**src/rtl/cpu_types_pkg.sv**
```systemverilog
// Basic CPU-wide data types.
package cpu_types_pkg;

    localparam int unsigned WordWidth = 32;

    typedef logic [WordWidth-1:0] word_t;

endpackage

```
**src/rtl/data_path_muxs_pkg.sv**
```systemverilog
// Select encodings for datapath muxes and the fetch sequencer state type.
package data_path_muxs_pkg;

    typedef enum logic [1:0] {
        SEL_NPC,
        SEL_BRANCH,
        SEL_JUMP,
        SEL_JR
    } pc_mux_input_selection;

    typedef enum logic [1:0] {
        StRun,
        StPend,
        StHalted
    } fetch_state_t;

endpackage

```
**src/rtl/redirect_buf.sv**
```systemverilog
// Single-entry holding register for a redirect that arrived while the PC was stalled.
module redirect_buf
    import cpu_types_pkg::*;
    import data_path_muxs_pkg::*;
(
    input  logic                  clk_i,
    input  logic                  rst_ni,
    input  logic                  capture_i,
    input  logic                  clear_i,
    input  pc_mux_input_selection sel_i,
    input  word_t                 jr_addr_i,
    input  logic [25:0]           load_addr_i,
    input  logic [15:0]           load_imm_i,
    output logic                  valid_o,
    output pc_mux_input_selection sel_o,
    output word_t                 jr_addr_o,
    output logic [25:0]           load_addr_o,
    output logic [15:0]           load_imm_o
);

    logic                  valid_q, valid_d;
    pc_mux_input_selection sel_q, sel_d;
    word_t                 jr_addr_q, jr_addr_d;
    logic [25:0]           load_addr_q, load_addr_d;
    logic [15:0]           load_imm_q, load_imm_d;

    // Clear wins over capture so a halt always leaves the buffer empty.
    always_comb begin
        valid_d     = valid_q;
        sel_d       = sel_q;
        jr_addr_d   = jr_addr_q;
        load_addr_d = load_addr_q;
        load_imm_d  = load_imm_q;
        if (clear_i) begin
            valid_d     = 1'b0;
            sel_d       = SEL_NPC;
            jr_addr_d   = '0;
            load_addr_d = '0;
            load_imm_d  = '0;
        end else if (capture_i) begin
            valid_d     = 1'b1;
            sel_d       = sel_i;
            jr_addr_d   = jr_addr_i;
            load_addr_d = load_addr_i;
            load_imm_d  = load_imm_i;
        end
    end

    always_ff @(posedge clk_i or negedge rst_ni) begin
        if (!rst_ni) begin
            valid_q     <= 1'b0;
            sel_q       <= SEL_NPC;
            jr_addr_q   <= '0;
            load_addr_q <= '0;
            load_imm_q  <= '0;
        end else begin
            valid_q     <= valid_d;
            sel_q       <= sel_d;
            jr_addr_q   <= jr_addr_d;
            load_addr_q <= load_addr_d;
            load_imm_q  <= load_imm_d;
        end
    end

    assign valid_o     = valid_q;
    assign sel_o       = sel_q;
    assign jr_addr_o   = jr_addr_q;
    assign load_addr_o = load_addr_q;
    assign load_imm_o  = load_imm_q;

endmodule

```
**src/rtl/fetch_ctrl.sv**
```systemverilog
// PC sequencer: advance/hold decision, PC mux select, redirect buffering,
// sticky halt and a fetch watchdog.
module fetch_ctrl
    import cpu_types_pkg::*;
    import data_path_muxs_pkg::*;
#(
    parameter int unsigned WDOG_CYCLES = 1024
) (
    input  logic                  CLK,
    input  logic                  nRST,
    input  logic                  ihit,
    input  logic                  stall_req,
    input  logic                  halt_req,
    input  logic                  redirect_valid,
    input  pc_mux_input_selection redirect_sel,
    input  word_t                 redirect_jr_addr,
    input  logic [25:0]           redirect_load_addr,
    input  logic [15:0]           redirect_load_imm,
    output pc_mux_input_selection PCSrc,
    output logic                  pc_wait,
    output logic                  halt,
    output word_t                 jr_addr,
    output logic [25:0]           load_addr,
    output logic [15:0]           load_imm,
    output logic                  iREN,
    output logic                  flush_fetch,
    output logic                  fetch_timeout
);

    localparam int unsigned CntW = $clog2(WDOG_CYCLES) + 1;
    localparam logic [CntW-1:0] CntMax = CntW'(WDOG_CYCLES);

    fetch_state_t state_q, state_d;
    logic         halted, adv;

    logic                  buf_capture, buf_clear, buf_valid;
    pc_mux_input_selection buf_sel;
    word_t                 buf_jr_addr;
    logic [25:0]           buf_load_addr;
    logic [15:0]           buf_load_imm;

    pc_mux_input_selection eff_sel;
    word_t                 eff_jr_addr;
    logic [25:0]           eff_load_addr;
    logic [15:0]           eff_load_imm;

    logic [CntW-1:0] wdog_q, wdog_d;
    logic            timeout_q, timeout_d;

    assign halted = (state_q == StHalted);
    assign adv    = ihit & ~stall_req & ~halted;

    always_comb begin
        state_d       = state_q;
        buf_capture   = 1'b0;
        buf_clear     = 1'b0;
        flush_fetch   = 1'b0;
        eff_sel       = SEL_NPC;
        eff_jr_addr   = '0;
        eff_load_addr = '0;
        eff_load_imm  = '0;
        unique case (state_q)
            StRun: begin
                if (halt_req) begin
                    state_d   = StHalted;
                    buf_clear = 1'b1;
                end else if (redirect_valid) begin
                    flush_fetch = 1'b1;
                    if (adv) begin
                        eff_sel       = redirect_sel;
                        eff_jr_addr   = redirect_jr_addr;
                        eff_load_addr = redirect_load_addr;
                        eff_load_imm  = redirect_load_imm;
                    end else begin
                        buf_capture = 1'b1;
                        state_d     = StPend;
                    end
                end
            end
            StPend: begin
                // First redirect wins; later ones in this state are dropped.
                if (buf_valid) begin
                    eff_sel       = buf_sel;
                    eff_jr_addr   = buf_jr_addr;
                    eff_load_addr = buf_load_addr;
                    eff_load_imm  = buf_load_imm;
                end
                if (halt_req) begin
                    state_d   = StHalted;
                    buf_clear = 1'b1;
                end else if (adv) begin
                    state_d   = StRun;
                    buf_clear = 1'b1;
                end
            end
            StHalted: begin
                state_d = StHalted;
            end
            default: begin
                state_d   = StRun;
                buf_clear = 1'b1;
            end
        endcase
    end

    always_ff @(posedge CLK or negedge nRST) begin
        if (!nRST) begin
            state_q <= StRun;
        end else begin
            state_q <= state_d;
        end
    end

    redirect_buf u_redirect_buf (
        .clk_i       (CLK),
        .rst_ni      (nRST),
        .capture_i   (buf_capture),
        .clear_i     (buf_clear),
        .sel_i       (redirect_sel),
        .jr_addr_i   (redirect_jr_addr),
        .load_addr_i (redirect_load_addr),
        .load_imm_i  (redirect_load_imm),
        .valid_o     (buf_valid),
        .sel_o       (buf_sel),
        .jr_addr_o   (buf_jr_addr),
        .load_addr_o (buf_load_addr),
        .load_imm_o  (buf_load_imm)
    );

    // Targets not used by the effective select are driven to zero.
    assign PCSrc     = eff_sel;
    assign jr_addr   = (eff_sel == SEL_JR)     ? eff_jr_addr   : '0;
    assign load_addr = (eff_sel == SEL_JUMP)   ? eff_load_addr : '0;
    assign load_imm  = (eff_sel == SEL_BRANCH) ? eff_load_imm  : '0;

    assign pc_wait = ~adv | halt_req;
    assign iREN    = ~halted;
    assign halt    = halted;

    always_comb begin
        wdog_d = wdog_q;
        if (ihit) begin
            wdog_d = '0;
        end else if (iREN && (wdog_q != CntMax)) begin
            wdog_d = wdog_q + CntW'(1);
        end
        timeout_d = timeout_q | (wdog_d == CntMax);
    end

    always_ff @(posedge CLK or negedge nRST) begin
        if (!nRST) begin
            wdog_q    <= '0;
            timeout_q <= 1'b0;
        end else begin
            wdog_q    <= wdog_d;
            timeout_q <= timeout_d;
        end
    end

    assign fetch_timeout = timeout_q;

endmodule

```
**config.mk**
```make
export PLATFORM = ihp-sg13g2
export DESIGN_NAME = fetch_ctrl
export DESIGN_NICKNAME = d
export VERILOG_FILES = /design/src/rtl/cpu_types_pkg.sv /design/src/rtl/data_path_muxs_pkg.sv /design/src/rtl/redirect_buf.sv /design/src/rtl/fetch_ctrl.sv
export SDC_FILE = /design/constraint.sdc
export NUM_CORES = 1
export LEC_CHECK = 0
export CORE_AREA = 22 22 167 170
export CTS_BUF_LIST = sg13g2_buf_4
export CTS_CLUSTER_DIAMETER = 150
export CTS_CLUSTER_SIZE = 4
export DETAILED_ROUTE_END_ITERATION = 16
export DIE_AREA = 0 0 189 192
export DONT_BUFFER_PORTS = 1
export GPL_ROUTABILITY_DRIVEN = 0
export PLACE_DENSITY = 0.8
export SLEW_MARGIN = 20
export SYNTH_ARGS = -nofsm -noshare
export SYNTH_HDL_FRONTEND = slang
export SYNTH_HIERARCHICAL = 1
export SYNTH_SLANG_ARGS = --single-unit
```
**constraint.sdc**
```tcl
create_clock -name CLK -period 1.5 [get_ports CLK]
set_clock_uncertainty 0.2 [all_clocks]
set_input_delay 0.3 -clock CLK [delete_from_list [all_inputs] [get_ports CLK]]
set_output_delay 0.3 -clock CLK [all_outputs]
set_load 0.03 [all_outputs]
```
**ihp-sg13g2_excerpts/config.mk**
```make
# Some lines of ihp-sg13g2/config.mk
# The design's config.mk overrides what is set with ?=.
export DONT_USE_CELLS += \
sg13g2_lgcp_1 \
sg13g2_sighold \
sg13g2_slgcp_1 \
sg13g2_dfrbp_2
export IO_PLACER_V ?= Metal2
export IO_PLACER_H ?= Metal3
export CORE_MARGIN ?= 17.5
export PLACE_DENSITY ?= 0.65
export MIN_ROUTING_LAYER    ?= Metal2
export MAX_ROUTING_LAYER    ?= Metal5
```
**ihp-sg13g2_excerpts/tech.lef**
```lef
# Some lines of ihp-sg13g2/lef/sg13g2_tech.lef
LAYER Metal1
  TYPE ROUTING ;
  DIRECTION HORIZONTAL ;
  PITCH 0.42 ;
  WIDTH 0.16 ;
END Metal1
LAYER Metal2
  TYPE ROUTING ;
  DIRECTION VERTICAL ;
  PITCH 0.48 ;
  WIDTH 0.20 ;
END Metal2
LAYER Metal3
  TYPE ROUTING ;
  DIRECTION HORIZONTAL ;
  PITCH 0.42 ;
  WIDTH 0.20 ;
END Metal3
LAYER Metal4
  TYPE ROUTING ;
  DIRECTION VERTICAL ;
  PITCH 0.48 ;
  WIDTH 0.20 ;
END Metal4
LAYER Metal5
  TYPE ROUTING ;
  DIRECTION HORIZONTAL ;
  PITCH 0.42 ;
  WIDTH 0.20 ;
END Metal5
# Some lines of ihp-sg13g2/lef/sg13g2_stdcell.lef
SITE CoreSite
  CLASS CORE ;
  SIZE 0.48 BY 3.78 ;
END CoreSite
```
**ihp-sg13g2_excerpts/setRC.tcl**
```tcl
# Some lines of ihp-sg13g2/setRC.tcl
# Resistance in kohm and capacitance in pF, per um of wire. Final timing uses extracted values instead.
set_layer_rc -layer Metal2 -resistance 2.53519E-03 -capacitance 1.69121E-04
set_layer_rc -layer Metal3 -resistance 1.54329E-03 -capacitance 1.82832E-04
set_layer_rc -layer Metal4 -resistance 6.31424E-04 -capacitance 1.66454E-04
set_layer_rc -layer Metal5 -resistance 6.84051E-04 -capacitance 8.57431E-05
set_wire_rc -signal -resistance 2.07259E-03 -capacitance 1.73072E-04
set_wire_rc -clock -resistance 2.48603E-03 -capacitance 1.44812E-04
```
**ihp-sg13g2_excerpts/cells.lib**
```liberty
/* An excerpt, not the whole library; the values are those that the flow read. It holds, for a
   selection of cell families, the type with the most total area after synthesis (run 1). Some cells
   of the worst setup path after synthesis (run 1) are included. Delay tables are given for some
   arcs of that path, cut to the rows and columns near its slews and loads. Where several tables fit
   an arc's edges, the slowest sets its delay; tables that set no delay on this path are left out.
   Other cells, attributes and tables are omitted. */
/* ihp-sg13g2/lib/sg13g2_stdcell_typ_1p20V_25C.lib */
library (sg13g2_stdcell_typ_1p20V_25C) {
  delay_model : table_lookup;
  capacitive_load_unit (1,pf);
  leakage_power_unit : "1pW";
  time_unit : "1ns";
  voltage_unit : "1V";
  input_threshold_pct_fall : 50;
  input_threshold_pct_rise : 50;
  nom_temperature : 25;
  nom_voltage : 1.2;
  output_threshold_pct_fall : 50;
  output_threshold_pct_rise : 50;
  slew_lower_threshold_pct_fall : 20;
  slew_lower_threshold_pct_rise : 20;
  slew_upper_threshold_pct_fall : 80;
  slew_upper_threshold_pct_rise : 80;
  operating_conditions (sg13g2_stdcell_typ_1p20V_25C) {
    process : 1;
    temperature : 25;
    voltage : 1.2;
  }
  lu_table_template (TIMING_DELAY_7x7ds1) {
    variable_1 : input_net_transition;
    variable_2 : total_output_net_capacitance;
  }
  cell (sg13g2_a21oi_2) {
    area : 14.5152;
    cell_leakage_power : 228.946;
    pin (Y) {
      direction : "output";
      function : "!((A1*A2)+B1)";
      max_capacitance : 0.6;
    }
    pin (A1) {
      direction : "input";
      capacitance : 0.00581304;
    }
    pin (A2) {
      direction : "input";
      capacitance : 0.00608028;
    }
    pin (B1) {
      direction : "input";
      capacitance : 0.00564011;
    }
  }
  cell (sg13g2_a22oi_1) {
    area : 10.8486;
    pin (Y) {
      direction : "output";
      function : "!((A1*A2)+(B1*B2))";
      max_capacitance : 0.3;
      timing () {
        related_pin : "B1";
        timing_sense : negative_unate;
        timing_type : combinational;
        when : "(A1 * !A2)";
        cell_fall (TIMING_DELAY_7x7ds1) {
          index_1 ("0.0186, 0.0966");
          index_2 ("0.001, 0.0234");
          values ( \
            "0.0392895, 0.132523", \
            "0.0650739, 0.169775" \
          );
        }
      }
    }
    pin (A1) {
      direction : "input";
      capacitance : 0.00310361;
    }
    pin (A2) {
      direction : "input";
      capacitance : 0.00309569;
    }
    pin (B1) {
      direction : "input";
      capacitance : 0.00303787;
    }
    pin (B2) {
      direction : "input";
      capacitance : 0.00301539;
    }
  }
  cell (sg13g2_and2_1) {
    area : 9.072;
    pin (X) {
      direction : "output";
      function : "(A*B)";
      max_capacitance : 0.3;
      timing () {
        related_pin : "B";
        timing_sense : positive_unate;
        timing_type : combinational;
        cell_rise (TIMING_DELAY_7x7ds1) {
          index_1 ("0.0186, 0.0966");
          index_2 ("0.001, 0.0234");
          values ( \
            "0.0708644, 0.139707", \
            "0.101782, 0.171414" \
          );
        }
      }
    }
    pin (A) {
      direction : "input";
      capacitance : 0.00254256;
    }
    pin (B) {
      direction : "input";
      capacitance : 0.00253612;
    }
  }
  cell (sg13g2_buf_2) {
    area : 9.072;
    pin (X) {
      direction : "output";
      function : "A";
      max_capacitance : 0.6;
      timing () {
        related_pin : "A";
        timing_sense : positive_unate;
        timing_type : combinational;
        cell_rise (TIMING_DELAY_7x7ds1) {
          index_1 ("0.0186, 0.0966");
          index_2 ("0.001, 0.0468");
          values ( \
            "0.0560683, 0.126202", \
            "0.0935084, 0.164723" \
          );
        }
      }
    }
    pin (A) {
      direction : "input";
      capacitance : 0.00261926;
    }
  }
  cell (sg13g2_dfrbpq_1) {
    area : 48.9888;
    cell_leakage_power : 510.516;
    pin (Q) {
      direction : "output";
      function : "IQ";
      max_capacitance : 0.3;
    }
    pin (CLK) {
      direction : "input";
      capacitance : 0.00276968;
    }
    pin (D) {
      direction : "input";
      capacitance : 0.00141962;
    }
    pin (RESET_B) {
      direction : "input";
      capacitance : 0.00508666;
    }
    ff (IQ,IQN) {
      clear : "RESET_B'";
      clocked_on : "CLK";
      next_state : "D";
    }
  }
  cell (sg13g2_nand2_2) {
    area : 10.8864;
    cell_leakage_power : 160.595;
    pin (Y) {
      direction : "output";
      function : "!(A*B)";
      max_capacitance : 0.6;
    }
    pin (A) {
      direction : "input";
      capacitance : 0.00559162;
    }
    pin (B) {
      direction : "input";
      capacitance : 0.00571313;
    }
  }
  cell (sg13g2_nor2b_2) {
    area : 12.7008;
    pin (Y) {
      direction : "output";
      function : "!(A+!B_N)";
      max_capacitance : 0.6;
      timing () {
        related_pin : "B_N";
        timing_sense : positive_unate;
        timing_type : combinational;
        cell_rise (TIMING_DELAY_7x7ds1) {
          index_1 ("0.0186, 0.0966");
          index_2 ("0.001, 0.0468, 0.078");
          values ( \
            "0.0785573, 0.213982, 0.30378", \
            "0.116584, 0.252127, 0.34221" \
          );
        }
      }
    }
    pin (A) {
      direction : "input";
      capacitance : 0.00567165;
    }
    pin (B_N) {
      direction : "input";
      capacitance : 0.00268047;
    }
  }
}
```
== Word-level counts from Yosys, hierarchy flattened ==
Index checks and enable logic that the tools add are counted.
Word-level totals
  logic and storage cells: 82
  register bits: 91
  input bits: 82
  output and inout bits: 81
Operators by class
  multiplexer cells: 52
  eq/ne operators: 10
  bitwise gates (word level): 7
  reductions and logical operators: 4
  add/subtract/negate cells: 1
Operators with widths (number)
  $mux W32: 7
  $mux W26: 7
  $mux W16: 7
  $pmux W32 S2: 1
  $pmux W26 S2: 1
  $pmux W16 S2: 1
  $mux W11: 2
  $mux W2: 11
  $mux W1: 12
  $add A11 B1 Y11 const B: 1
  $eq A11 B11 Y1 const B: 1
  $ne A11 B11 Y1 const B: 1
  $ne A3 B3 Y1 const B: 3
  $eq A2 B2 Y1 const B: 3
  $pmux W2 S3: 1
  $eq A2 B1 Y1 const B: 2
  $pmux W2 S2: 1
  $not A1 Y1: 3
  $pmux W1 S3: 1
  $reduce_and A3 Y1: 1
  $and A1 B1 Y1: 2
  $logic_not A2 Y1: 1
  $or A1 B1 Y1: 2
  $reduce_bool A2 Y1: 1
  $logic_and A1 B1 Y1: 1

== Logic depth before layout (Yosys ltp) ==
Gate-level depths: netlist (run 1).
  word-level depth: 9
  gate-level depth with buffers: 9
  depth with buffers taken out: 6

== Hierarchy ==
Netlist (run 1), hierarchy kept.
By module, submodules not included
  redirect_buf: times used 1, cells an instance 333, sequential area each 3772.1 um^2, area each 6994.5 um^2
  fetch_ctrl: times used 1, cells an instance 283, sequential area each 685.8 um^2, area each 3341.1 um^2

== Worst setup path before layout (run 1) ==
Ideal clock, no wire load.
  kind: input -> output
  from: in ihit
  to: out load_imm[10]
  slack: -224 ps
  stages on the path: 8
  required time: 1000 ps
  arrival time: 1224 ps
  buffers on the path: 3
  path through: nor2b_2 -> and4_1 -> buf_2 -> and2_1 -> a22oi_1 -> buf_4 -> buf_4 -> nor2_1
Between the ends
  word-level cells in the longest chain between the ends: 8
  elaborated cells on any way between the ends: 12
  classes of those cells: eq/ne (1); mux (9); bitwise (2)
Ends and longest elaborated chain
  from (decl): RTL line fetch_ctrl.sv:11  | input logic ihit,
  $and A1 B1 Y1 (*) (2 in a row): RTL line fetch_ctrl.sv:51  | assign adv = ihit & ~stall_req & ~halted;
  $mux W2: RTL line fetch_ctrl.sv:69  | if (adv) begin
  $mux W2: RTL line fetch_ctrl.sv:67  | end else if (redirect_valid) begin
  $mux W2: RTL line fetch_ctrl.sv:64  | if (halt_req) begin
  $pmux W2 S2: RTL line fetch_ctrl.sv:62  | unique case (state_q)
  $eq A2 B1 Y1: RTL line fetch_ctrl.sv:134  | assign load_imm = (eff_sel == SEL_BRANCH) ? eff_load_imm : '0;
  $mux W16 (*): RTL line fetch_ctrl.sv:134
  to (decl): RTL line fetch_ctrl.sv:24  | output logic [15:0] load_imm,
Mark *: on every way between the ends. The rest lies on a longest branch, timed or not.

== Final worst setup path (run 1) ==
  from: reg state_q[0]
  to: out load_imm[14]
Between the ends
  word-level cells in the longest chain between the ends: 9
  elaborated cells on any way between the ends: 15
  classes of those cells: eq/ne (3); mux (9); bitwise (2); reduce/logical (1)
Ends and longest elaborated chain
  from (decl): RTL line fetch_ctrl.sv:33  | fetch_state_t state_q, state_d;
  from (signal assigned): RTL line fetch_ctrl.sv:108  | state_q <= StRun;
  from (signal assigned): RTL line fetch_ctrl.sv:110  | state_q <= state_d;
  $eq A2 B2 Y1: RTL line fetch_ctrl.sv:50  | assign halted = (state_q == StHalted);
  $not A1 Y1: RTL line fetch_ctrl.sv:51
  $and A1 B1 Y1: RTL line fetch_ctrl.sv:51
  $mux W2: RTL line fetch_ctrl.sv:69
  $mux W2: RTL line fetch_ctrl.sv:67
  $mux W2: RTL line fetch_ctrl.sv:64
  $pmux W2 S2: RTL line fetch_ctrl.sv:62
  $eq A2 B1 Y1: RTL line fetch_ctrl.sv:134
  $mux W16 (*): RTL line fetch_ctrl.sv:134
Marked as above.

== Cells and area after synthesis (run 1), for the excerpt's cell types ==
Instances and area
  dfrbpq_1: number 91, area of all instances 4458.0 um^2
  a21oi_2: number 69, area of all instances 1001.5 um^2
  a22oi_1: number 76, area of all instances 824.5 um^2
  nand2_2: number 69, area of all instances 751.2 um^2
  buf_2: number 12, area of all instances 108.9 um^2
  and2_1: number 5, area of all instances 45.4 um^2
  nor2b_2: number 2, area of all instances 25.4 um^2
  other types (29): number 292, area of all instances 3120.8 um^2
  all cells: number 616, area of all instances 10335.6 um^2

== Worst setup path after synthesis (run 1), arc by arc ==
Ideal clock, no wire load.
Start of the path
  kind: input -> output
  arrival at the input port: 0.3000 ns
Arcs
  nor2b_2: arc B_N to Y, edge in and out rise to rise, input slew 0.0000 ns, fanout 4, load 0.0122 pF, arc delay 0.1025 ns
  and4_1: arc D to X, edge in and out rise to rise, input slew 0.0682 ns, fanout 1, load 0.0027 pF, arc delay 0.1636 ns
  buf_2: arc A to X, edge in and out rise to rise, input slew 0.0379 ns, fanout 6, load 0.0215 pF, arc delay 0.0969 ns
  and2_1: arc B to X, edge in and out rise to rise, input slew 0.0554 ns, fanout 2, load 0.0062 pF, arc delay 0.1014 ns
  a22oi_1: arc B1 to Y, edge in and out rise to fall, input slew 0.0394 ns, fanout 1, load 0.0036 pF, arc delay 0.0571 ns
  buf_4: arc A to X, edge in and out fall to fall, input slew 0.0539 ns, fanout 7, load 0.0220 pF, arc delay 0.0940 ns
  buf_4: arc A to X, edge in and out fall to fall, input slew 0.0327 ns, fanout 10, load 0.0307 pF, arc delay 0.0899 ns
  nor2_1: arc A to Y, edge in and out fall to rise, input slew 0.0384 ns, fanout 1, load 0.0300 pF, arc delay 0.2188 ns
End of the path
  arrival time: 1.2242 ns
  required time: 1.0000 ns
  slack: -0.2242 ns

==> flow_metrics.py, run 1 <==
metrics = {
    "run_status": {
        "run_status": "finished, violations left",
        "failed_checks": "fanout limit, setup timing",
    },
    "global_route": {
        "grt_pass1_wl_mm": 43.65,
        "grt_use_total_pct": 10.65,
        "grt_antenna_before_repair": 0,
        "grt_max_degree": 36,
        "first_global_vias": 5763,
        "globalRoute.totalOverflow": 0,
    },
    "synthesis": {
        "synth.avg_cell_area_sq_um": 16.78,
        "post_synth_instance_area_sq_um": 10340,
        "post-synth-top-area-cell": "sg13g2_dfrbpq_1",
        "yosys.area.top_type_share_pct": 43.13,
        "mappedNetlistNets": 698,
        "synth.top_cells.by_area": "sg13g2_dfrbpq_1 (43%), sg13g2_a21oi_2 (9.7%), sg13g2_a22oi_1 (8.0%)",
        "post_synth_inst_count": 616,
        "synth_unique_cells": 36,
        "synth_seq_area_share_pct": 43.13,
        "ys_ff_latch": 91,
        "ys.warnings.count": 4,
    },
    "setup_path": {
        "ff2ff_setup_slack_ps": 10,
        "timing.rr.end": "fetch_timeout$_DFF_PN0_",
        "cp_max_fo": 8,
        "crit_arrival_ps": 1420,
        "worst-setup-path-type": "reg -> out",
        "r2r_cells": 9,
        "r2r-start": "state_q[1]$_DFFE_PN0P_",
        "worstPathRequired_ps": 1000,
        "critical_path_launch_point_type": "register",
        "cp-end-kind": "output pin",
    },
    "sta": {
        "finalMaxSlewViolations": 0,
        "fmax_ghz": 0.5205,
        "tightestPinTransition_ps": 311.9,
        "finalHoldViolations": 0,
        "maxSlewHeadroom_pct": 87.56,
        "report.final.setup_viol": 76,
        "fin_setup_tns_ps": -28740,
        "final_critical_path_setup_slack_ps": -421.3,
        "max_fanout_violation_count": 1,
        "grt_setup_unrepaired": "true",
        "finalCriticalPeriod_ps": 1921,
        "fin_crit_sh_pct": 128.1,
    },
    "power": {
        "power.static_leakage_uw": 0.5506,
        "share_seq_of_total_power_pct": 61.6,
        "vdd_ir_drop_max_uv": 10620,
        "share_clk_of_total_power_pct": 12.6,
        "power.share.switching_pct": 24.36,
        "combinationalPowerShare_pct": 25.8,
        "power_density_nw_per_um2": 529.7,
        "power.switching_uw": 1908,
        "internal-power_uw": 5924,
    },
    "cells_and_area": {
        "final_common_cell": "sg13g2_buf_8",
        "design.final.nets": 961,
        "fin_cells": 882,
        "drive_gt1_share_pct": 45.80,
        "nFillCells": 816,
        "area_growth_syn_to_layout_pct": 43.03,
        "mostFrequentLayoutCells": "sg13g2_buf_8 (98), sg13g2_dfrbpq_1 (89), sg13g2_dlygate4sd3_1 (86)",
        "insertedDiodeCount": 0,
    },
    "hold_path": {
        "min_to": "u_redirect_buf/jr_addr_o[28]$_DFFE_PN0P_",
        "hold_depth": 2,
        "min_from": "u_redirect_buf/jr_addr_o[28]$_DFFE_PN0P_",
        "min_path_type": "reg -> reg",
    },
    "clock_tree": {
        "cts_buffer_depth": 2,
        "worst_skew_pair.late_latency_ps": 290,
        "clock-sinks": 91,
        "cts-root-buf": "sg13g2_buf_4",
        "cts_htree_levels": 4,
        "worst_setup_hold_path_clk_slew_ps": 50,
        "tritoncts": "done",
        "cts_inserted_buffers": 17,
    },
    "route": {
        "routed_wl_mm": 29.91,
        "antenna_left": 0,
        "routedWlPerCell_microns": 33.91,
        "drt_drc_violations_left": 0,
        "route.vias.total": 5866,
        "drt_iter0_markers": 462,
        "average_via_count_per_standard_cell": 6.651,
        "drt_pre_antenna_iters": 4,
    },
    "placement": {
        "place_hpwl_mm": 18.99,
        "placed_cells": 750,
        "buffer_ports.inserted": 0,
        "post-place-ws_ps": -264.8,
    },
    "floorplan": {
        "chipWidth_microns": 189,
        "placeableCoreArea_sq_um": 20750,
        "tap_cells": 0,
        "die-area_sq_um": 36290,
        "rows": 38,
        "floorplan.io_pins": 163,
        "die_h_microns": 192,
        "initial_utilization_pct": 49.82,
    },
    "flow_run": {
        "max_cap_violations": 0,
    },
}
[flip-flops by register name, indices dropped and copies added, names as in the netlist]
name                        count
u_redirect_buf/load_imm_o      16
u_redirect_buf/jr_addr_o       32
u_redirect_buf/valid_o          1
fetch_timeout                   1
wdog_q                         11
u_redirect_buf/load_addr_o     26
u_redirect_buf/sel_o            2
state_q                         2
[power groups by stage]
stage          Combinational [uW]  Sequential, uW  Clock, uW
5_1_grt                      2160            4870       1100
4_1_cts                      1880            4790       1010
2_1_floorplan                1380            4740          0
3_3_place_gp                 1550            4800          0
3_5_place_dp                 1660            4830          0
6_report                     2020            4830        988
[worst max-delay path by stage]
stage                                 from             to  cells past startpoint
floorplan                             ihit  load_addr[10]                      8
global placement                      ihit  load_addr[24]                      8
finish              state_q[0]$_DFFE_PN0P_   load_imm[14]                      9
CTS                 state_q[0]$_DFFE_PN0P_    jr_addr[27]                      8
detailed placement  state_q[0]$_DFFE_PN0P_    jr_addr[12]                      8
global route        state_q[1]$_DFFE_PN0P_    jr_addr[20]                      8
[final cells by class]
type                    count  area [sq um]  share of cell area, %
repair buffers            298          4899                  33.13
clock inverters             5         27.22                 0.1840
flip-flops and latches     91          4462                  30.17
multi-input cells         459          5069                  34.28
clock buffers              17         246.8                  1.669
inverters                  12         83.46                 0.5644
[worst max-delay path, cell delays in order, from the launching register on]
cell and delay [ps]:
sg13g2_dfrbpq_2 210, sg13g2_nor2_2 60, sg13g2_and4_2 210, sg13g2_buf_8 90, sg13g2_and2_2 110, sg13g2_a22oi_1 60
sg13g2_buf_4 110, sg13g2_buf_16 90, sg13g2_nor2_2 80, sg13g2_buf_8 100
[cell usage after synthesis, drive strengths merged]
cell	count
nand2b	77
nand2	88
or3	1
dfrbpq	91
nand3b	1
nor2	89
o21ai	5
a21oi	80
and3	4
nor2b	3
buf	54
xnor2	6
mux2	2
nand4	3
or4	1
a221oi	1
or2	2
a21o	2
xor2	3
and4	1
nor4	6
nor3	2
inv	12
nand3	1
a22oi	76
and2	5
[cells by family after synthesis]
family / after synthesis / share of synthesized area [%]
multiplexers: 2 / 0.3511
buffers and inverters: 66 / 10.20
flip-flops: 91 / 43.13
AO/OA/AOI/OAI: 164 / 19.46
XOR/XNOR: 9 / 1.264
AND/OR/NAND/NOR: 284 / 25.60
[per-stage QoR]
step	total power (uW)	utilization, %	hold WS [ps]	cell area, sq um
after floorplan	6116	-	76.93	10660
after global placement	6352	59.97	84.78	12450
after detailed placement	6484	60.07	97.99	12470
after CTS	7679	69.14	117.4	14350
after global routing	8138	71.25	134.3	14790
final	7833	71.25	113.6	14790
[repair_timing]
action,4_1_cts,5_1_grt
endpoints found under the hold margin,105,0
endpoints found under the setup margin,141,159
pin swaps,23,27
resized for setup,32,49
setup buffers,7,8
hold buffers,86,0
[per-layer routing]
metal / vias up / wire [microns] / global-route usage (%)
Metal3: 306 / 11990 / 14.91
Metal1: 2707 / - / -
Metal4: 2 / 1973 / 0.8391
Metal2: 2851 / 15930 / 28.70
Metal5: - / 11 / 0
Power figures use the tool's default switching activity.
==> inputs of run 2 (changes only) <==
--- a/config.mk
+++ b/config.mk
@@ -5,12 +5,12 @@
 export SDC_FILE = /design/constraint.sdc
 export NUM_CORES = 1
 export LEC_CHECK = 0
-export CORE_AREA = 22 22 167 170
+export CORE_AREA = 17 17 162 165
 export CTS_BUF_LIST = sg13g2_buf_4
 export CTS_CLUSTER_DIAMETER = 150
 export CTS_CLUSTER_SIZE = 4
 export DETAILED_ROUTE_END_ITERATION = 16
-export DIE_AREA = 0 0 189 192
+export DIE_AREA = 0 0 179 182
 export DONT_BUFFER_PORTS = 1
 export GPL_ROUTABILITY_DRIVEN = 0
 export PLACE_DENSITY = 0.8
==> run 2 against run 1 <==
Against the previous run: the flow still finishes with violations (fanout limit, setup timing); total power is 0.29% lower; cell count is 0.79% lower; sequential cell count stayed put; sequential share of layout area is 0.24 points lower; design area is 0.79% higher; wire length is 6.8% lower; via count is 4.0% lower; combinational power hardly changed; non-clock buffer count is 7 lower; global-route usage is 0.43 points higher; hold slack hardly changed; core utilization is 0.56 points higher; largest cell class unchanged; largest power group unchanged.
==> flow_metrics.py, run 2 (synthesis results as in run 1) <==
metrics = {
    "run_status": {
        "run_status": "finished, violations left",
        "failed_checks": "fanout limit, setup timing",
    },
    "setup_path": {
        "critical_path_launch_point_type": "register",
        "r2r_cells": 10,
        "worstPathRequired_ps": 1000,
        "cp_max_fo": 8,
        "r2r-start": "state_q[1]$_DFFE_PN0P_",
        "worst-setup-path-type": "reg -> out",
        "crit_arrival_ps": 1430,
        "launch_point_of_the_worst_path": "state_q[0]$_DFFE_PN0P_",
        "cp-end-kind": "output pin",
    },
    "cells_and_area": {
        "drive_gt1_share_pct": 44.80,
        "design.final.nets": 954,
        "fin_cells": 875,
        "nFillCells": 817,
        "area.sequential_sq_um": 4462,
        "multi_input_area_sq_um": 5062,
        "max_reg_flops": 32,
        "final_common_cell": "sg13g2_buf_8",
        "insertedDiodeCount": 0,
        "area_growth_syn_to_layout_pct": 44.16,
        "mostFrequentLayoutCells": "sg13g2_buf_8 (102), sg13g2_dfrbpq_1 (89), sg13g2_dlygate4sd3_1 (84)",
    },
    "sta": {
        "grt_setup_unrepaired": "true",
        "fin_setup_tns_ps": -28860,
        "fmax_ghz": 0.5187,
        "finalHoldViolations": 0,
        "maxSlewHeadroom_pct": 89.30,
        "finalCriticalPeriod_ps": 1928,
        "tightestPinTransition_ps": 268.4,
        "report.final.setup_viol": 76,
        "final_critical_path_setup_slack_ps": -427.8,
        "fin_crit_sh_pct": 128.5,
        "max_fanout_violation_count": 1,
        "finalMaxSlewViolations": 0,
    },
    "global_route": {
        "grt_antenna_before_repair": 0,
        "grt_pass1_wl_mm": 41.52,
        "grt_max_degree": 31,
        "grt_use_total_pct": 11.07,
        "first_global_vias": 5606,
        "globalRoute.totalOverflow": 0,
    },
    "route": {
        "routedWlPerCell_microns": 31.87,
        "drt_pre_antenna_iters": 5,
        "antenna_left": 0,
        "drt_iter0_markers": 477,
        "routed_wl_mm": 27.88,
        "average_via_count_per_standard_cell": 6.438,
        "route.vias.total": 5633,
        "drt_drc_violations_left": 0,
    },
    "clock_tree": {
        "clock-sinks": 91,
        "cts_buffer_depth": 2,
        "tritoncts": "done",
        "cts_htree_levels": 4,
        "cts-root-buf": "sg13g2_buf_4",
        "cts_inserted_buffers": 17,
        "worst_setup_hold_path_clk_slew_ps": 50,
        "worst_skew_pair.late_latency_ps": 290,
    },
    "placement": {
        "buffer_ports.inserted": 0,
        "place_hpwl_mm": 17.58,
        "placed_cells": 744,
        "post-place-ws_ps": -244.6,
    },
    "hold_path": {
        "min_path_type": "reg -> reg",
        "min_from": "wdog_q[10]$_DFF_PN0_",
        "hold_depth": 2,
    },
    "floorplan": {
        "chipWidth_microns": 179,
        "floorplan.io_pins": 163,
        "die_h_microns": 182,
        "placeableCoreArea_sq_um": 20750,
        "initial_utilization_pct": 49.82,
        "die-area_sq_um": 32580,
        "rows": 38,
        "tap_cells": 0,
    },
    "flow_run": {
        "max_cap_violations": 0,
    },
    "power": {
        "vdd_ir_drop_max_uv": 11010,
        "power.static_leakage_uw": 0.5436,
        "power_density_nw_per_um2": 524.1,
    },
}
[run 2: area by class of cell]
| class | count | share of cell area (%) |
|---|---|---|
| Clock buffer | 17 | 1.656 |
| Clock inverter | 5 | 0.1826 |
| Timing Repair Buffer | 291 | 33.71 |
| Inverter | 12 | 0.5478 |
| Sequential cell | 91 | 29.94 |
| Multi-Input combinational cell | 459 | 33.97 |
[run 2: final timing paths]
check                                                            end  slack (ps)
setup reg to reg            u_redirect_buf/load_imm_o[1]$_DFFE_PN0P_          50
hold / removal                                  wdog_q[10]$_DFF_PN0_         110
max in group asynchronous                        wdog_q[0]$_DFF_PN0_          80
min in group asynchronous  u_redirect_buf/load_addr_o[4]$_DFFE_PN0P_         410
hold reg to reg                                 wdog_q[10]$_DFF_PN0_         110
setup / recovery                                       load_addr[22]        -430
[run 2: what timing repair did]
| action | 4_1_cts | 5_1_grt |
|---|---|---|
| hold buffers | 84 | 0 |
| hold endpoints to repair | 119 | 0 |
| pin swaps | 33 | 18 |
| setup buffers | 9 | 6 |
| setup endpoints to repair | 83 | 152 |
| resized for setup | 32 | 35 |
[run 2: layer usage]
metal / wire [microns] / global-route usage (%) / vias up
Metal1: - / - / 2684
Metal2: 15330 / 29.39 / 2742
Metal3: 11290 / 16.00 / 205
Metal4: 1250 / 0.2289 / 2
Metal5: 4 / 0 / -
[run 2: worst max-delay path: stages, from the launching register on]
cell and delay (ps):
sg13g2_dfrbpq_2 210, sg13g2_nor2_2 70, sg13g2_and4_2 240, sg13g2_buf_2 160, sg13g2_buf_8 110, sg13g2_buf_8 80, sg13g2_a22oi_1 70, sg13g2_nor2_2 100
sg13g2_buf_8 100
[run 2: per-stage QoR]
stage / utilization, % / hold slack [ps] / power [uW] / area, sq um
final: 71.81 / 113.7 / 7810 / 14900
after global routing: 71.81 / 124.5 / 8128 / 14900
after CTS: 70.19 / 114.6 / 7692 / 14570
after detailed placement: 60.89 / 93.94 / 6497 / 12640
after global placement: 60.89 / 84.68 / 6385 / 12640
after floorplan: - / 76.93 / 6116 / 10660
[run 2: where the power goes]
group | internal, uW | total (uW) | switching (uW)
Sequential | 4480 | 4810 | 332
Combinational | 1040 | 2030 | 987
Clock | 424 | 974 | 549
Total | 5940 | 7810 | 1870
==> inputs of run 3 (changes only) <==
--- a/config.mk
+++ b/config.mk
@@ -19,3 +19,4 @@
 export SYNTH_HDL_FRONTEND = slang
 export SYNTH_HIERARCHICAL = 1
 export SYNTH_SLANG_ARGS = --single-unit
+export TNS_END_PERCENT = 10
==> run 3 against run 2 <==
Against the previous run: the run still ends with fanout limit, setup timing unresolved; design area shrank 2.8%; global-route usage up 0.22 points; sequential cell count unchanged; critical endpoint is now jr_addr[24]; largest cell class unchanged; largest power group unchanged.
==> flow_metrics.py, run 3 (synthesis results as in run 1) <==
metrics = {
    "run_status": {
        "run_status": "finished, violations left",
        "failed_checks": "fanout limit, setup timing",
    },
    "global_route": {
        "globalRoute.totalOverflow": 0,
        "grt_max_degree": 37,
        "first_global_vias": 5635,
        "grt_use_total_pct": 11.29,
        "grt_antenna_before_repair": 0,
        "grt_pass1_wl_mm": 42.00,
    },
    "setup_path": {
        "worstPathRequired_ps": 1000,
        "critical-path-slowest-cell": "sg13g2_dfrbpq_2",
        "crit_arrival_ps": 1490,
        "cpMostUsedCell": "sg13g2_buf_8",
        "cp-end-kind": "output pin",
        "r2r_cells": 11,
        "crit_chain": "nand3b_1 > buf_4 > o21ai_1 > a21o_1 > a22oi_1 > buf_8 > buf_2 > nor2_2 > buf_8",
        "cp_max_fo": 7,
        "worst_path_largest_cell_delay_ps": 200,
        "critical_path_launch_point_type": "register",
        "ff2ff_setup_slack_ps": -40,
        "worst-setup-path-type": "reg -> out",
    },
    "clock_tree": {
        "tritoncts": "done",
        "worst_skew_pair.late_latency_ps": 290,
        "worst_setup_hold_path_clk_slew_ps": 50,
        "cts_inserted_buffers": 17,
        "cts_buffer_depth": 2,
        "clock-sinks": 91,
        "cts-root-buf": "sg13g2_buf_4",
        "cts_htree_levels": 4,
    },
    "floorplan": {
        "floorplan.io_pins": 163,
        "die-area_sq_um": 32580,
        "tap_cells": 0,
        "rows": 38,
        "placeableCoreArea_sq_um": 20750,
        "initial_utilization_pct": 49.82,
        "die_h_microns": 182,
        "chipWidth_microns": 179,
    },
    "route": {
        "metal2Wirelength_mm": 15.50,
        "drt_drc_violations_left": 0,
        "antenna_left": 0,
        "metal3WireLength_mm": 11.72,
        "routed-wl-metal4_mm": 1.416,
        "route.vias.total": 5641,
        "drt_iter0_markers": 496,
        "drt_pre_antenna_iters": 4,
        "routedWlPerCell_microns": 33.15,
        "average_via_count_per_standard_cell": 6.529,
        "routed_wl_mm": 28.64,
    },
    "sta": {
        "final_critical_path_setup_slack_ps": -491.0,
        "fin_crit_sh_pct": 132.7,
        "finalCriticalPeriod_ps": 1991,
        "grt_setup_unrepaired": "true",
        "tightestPinTransition_ps": 342.8,
        "maxSlewHeadroom_pct": 86.33,
        "finalHoldViolations": 0,
        "max_fanout_violation_count": 1,
        "finalMaxSlewViolations": 0,
        "fmax_ghz": 0.5023,
        "report.final.setup_viol": 108,
        "fin_setup_tns_ps": -34910,
    },
    "power": {
        "power_density_nw_per_um2": 537.3,
        "vdd_ir_drop_max_uv": 5106,
        "power.static_leakage_uw": 0.5541,
    },
    "cells_and_area": {
        "fin_cells": 864,
        "area_growth_syn_to_layout_pct": 40.07,
        "final_common_cell": "sg13g2_buf_8",
        "insertedDiodeCount": 0,
        "post-route-util_pct": 69.78,
        "nFillCells": 880,
        "mostFrequentLayoutCells": "sg13g2_buf_8 (93), sg13g2_dfrbpq_1 (89), sg13g2_dlygate4sd3_1 (87)",
        "max_reg_flops": 32,
        "design.final.nets": 943,
        "drive_gt1_share_pct": 44.68,
    },
    "placement": {
        "place_hpwl_mm": 17.90,
        "post-place-ws_ps": -290.8,
        "placed_cells": 734,
        "buffer_ports.inserted": 0,
    },
    "flow_run": {
        "max_cap_violations": 0,
    },
    "hold_path": {
        "min_path_type": "reg -> reg",
        "hold_depth": 2,
    },
}
[run 3: report_power, final]
part	switching (uW)	total, uW	internal [uW]
clock	556	981	424
sequential	325	4800	4480
combinational	997	1990	998
total	1880	7780	5900
[run 3: worst paths after layout]
kind / start / to
setup / recovery: state_q[1]$_DFFE_PN0P_ / jr_addr[24]
hold / removal: wdog_q[10]$_DFF_PN0_ / wdog_q[10]$_DFF_PN0_
setup reg to reg: state_q[0]$_DFFE_PN0P_ / u_redirect_buf/load_imm_o[1]$_DFFE_PN0P_
hold reg to reg: wdog_q[10]$_DFF_PN0_ / wdog_q[10]$_DFF_PN0_
max in group asynchronous: nRST / u_redirect_buf/load_imm_o[4]$_DFFE_PN0P_
min in group asynchronous: nRST / u_redirect_buf/sel_o[0]$_DFFE_PN0P_
[run 3: layout make-up]
| cell class | instances | area (sq um) | area share (%) |
|---|---|---|---|
| Sequential cell | 91 | 4462 | 30.81 |
| Clock inverter | 5 | 27.22 | 0.1879 |
| Multi-Input combinational cell | 459 | 5048 | 34.86 |
| Timing Repair Buffer | 280 | 4623 | 31.93 |
| Clock buffer | 17 | 246.8 | 1.704 |
| Inverter | 12 | 74.39 | 0.5137 |
[run 3: worst max-delay path, delay by kind of cell, from the launching register on]
kind	cells	cell delay, ps
AND/OR/NAND/NOR	2	210
buffers and inverters	4	440
AO/OA/AOI/OAI	3	340
flip-flops	1	200
[run 3: what timing repair did]
item	4_1_cts	5_1_grt
gates resized for setup	70	54
hold buffers	87	0
endpoints found under the hold margin	125	0
setup endpoints to repair	100	172
pin swaps	44	23
setup buffers	4	4
[run 3: per-stage QoR]
stage | cell area, sq um | hold WS [ps] | total power (uW)
after floorplan | 10470 | 76.93 | 6109
after global placement | 11940 | 88.87 | 6373
after detailed placement | 11940 | 87.89 | 6491
after CTS | 14040 | 107.5 | 7680
after global routing | 14480 | 125.1 | 8085
final | 14480 | 109.8 | 7780
[run 3: per-layer routing]
metal | up-vias | GRT usage (%) | share of wire, %
Metal3 | 222 | 16.48 | 41
Metal2 | 2751 | 29.45 | 54
Metal5 | - | 0 | 0
Metal4 | 0 | 0.5655 | 4.9
Metal1 | 2668 | - | -
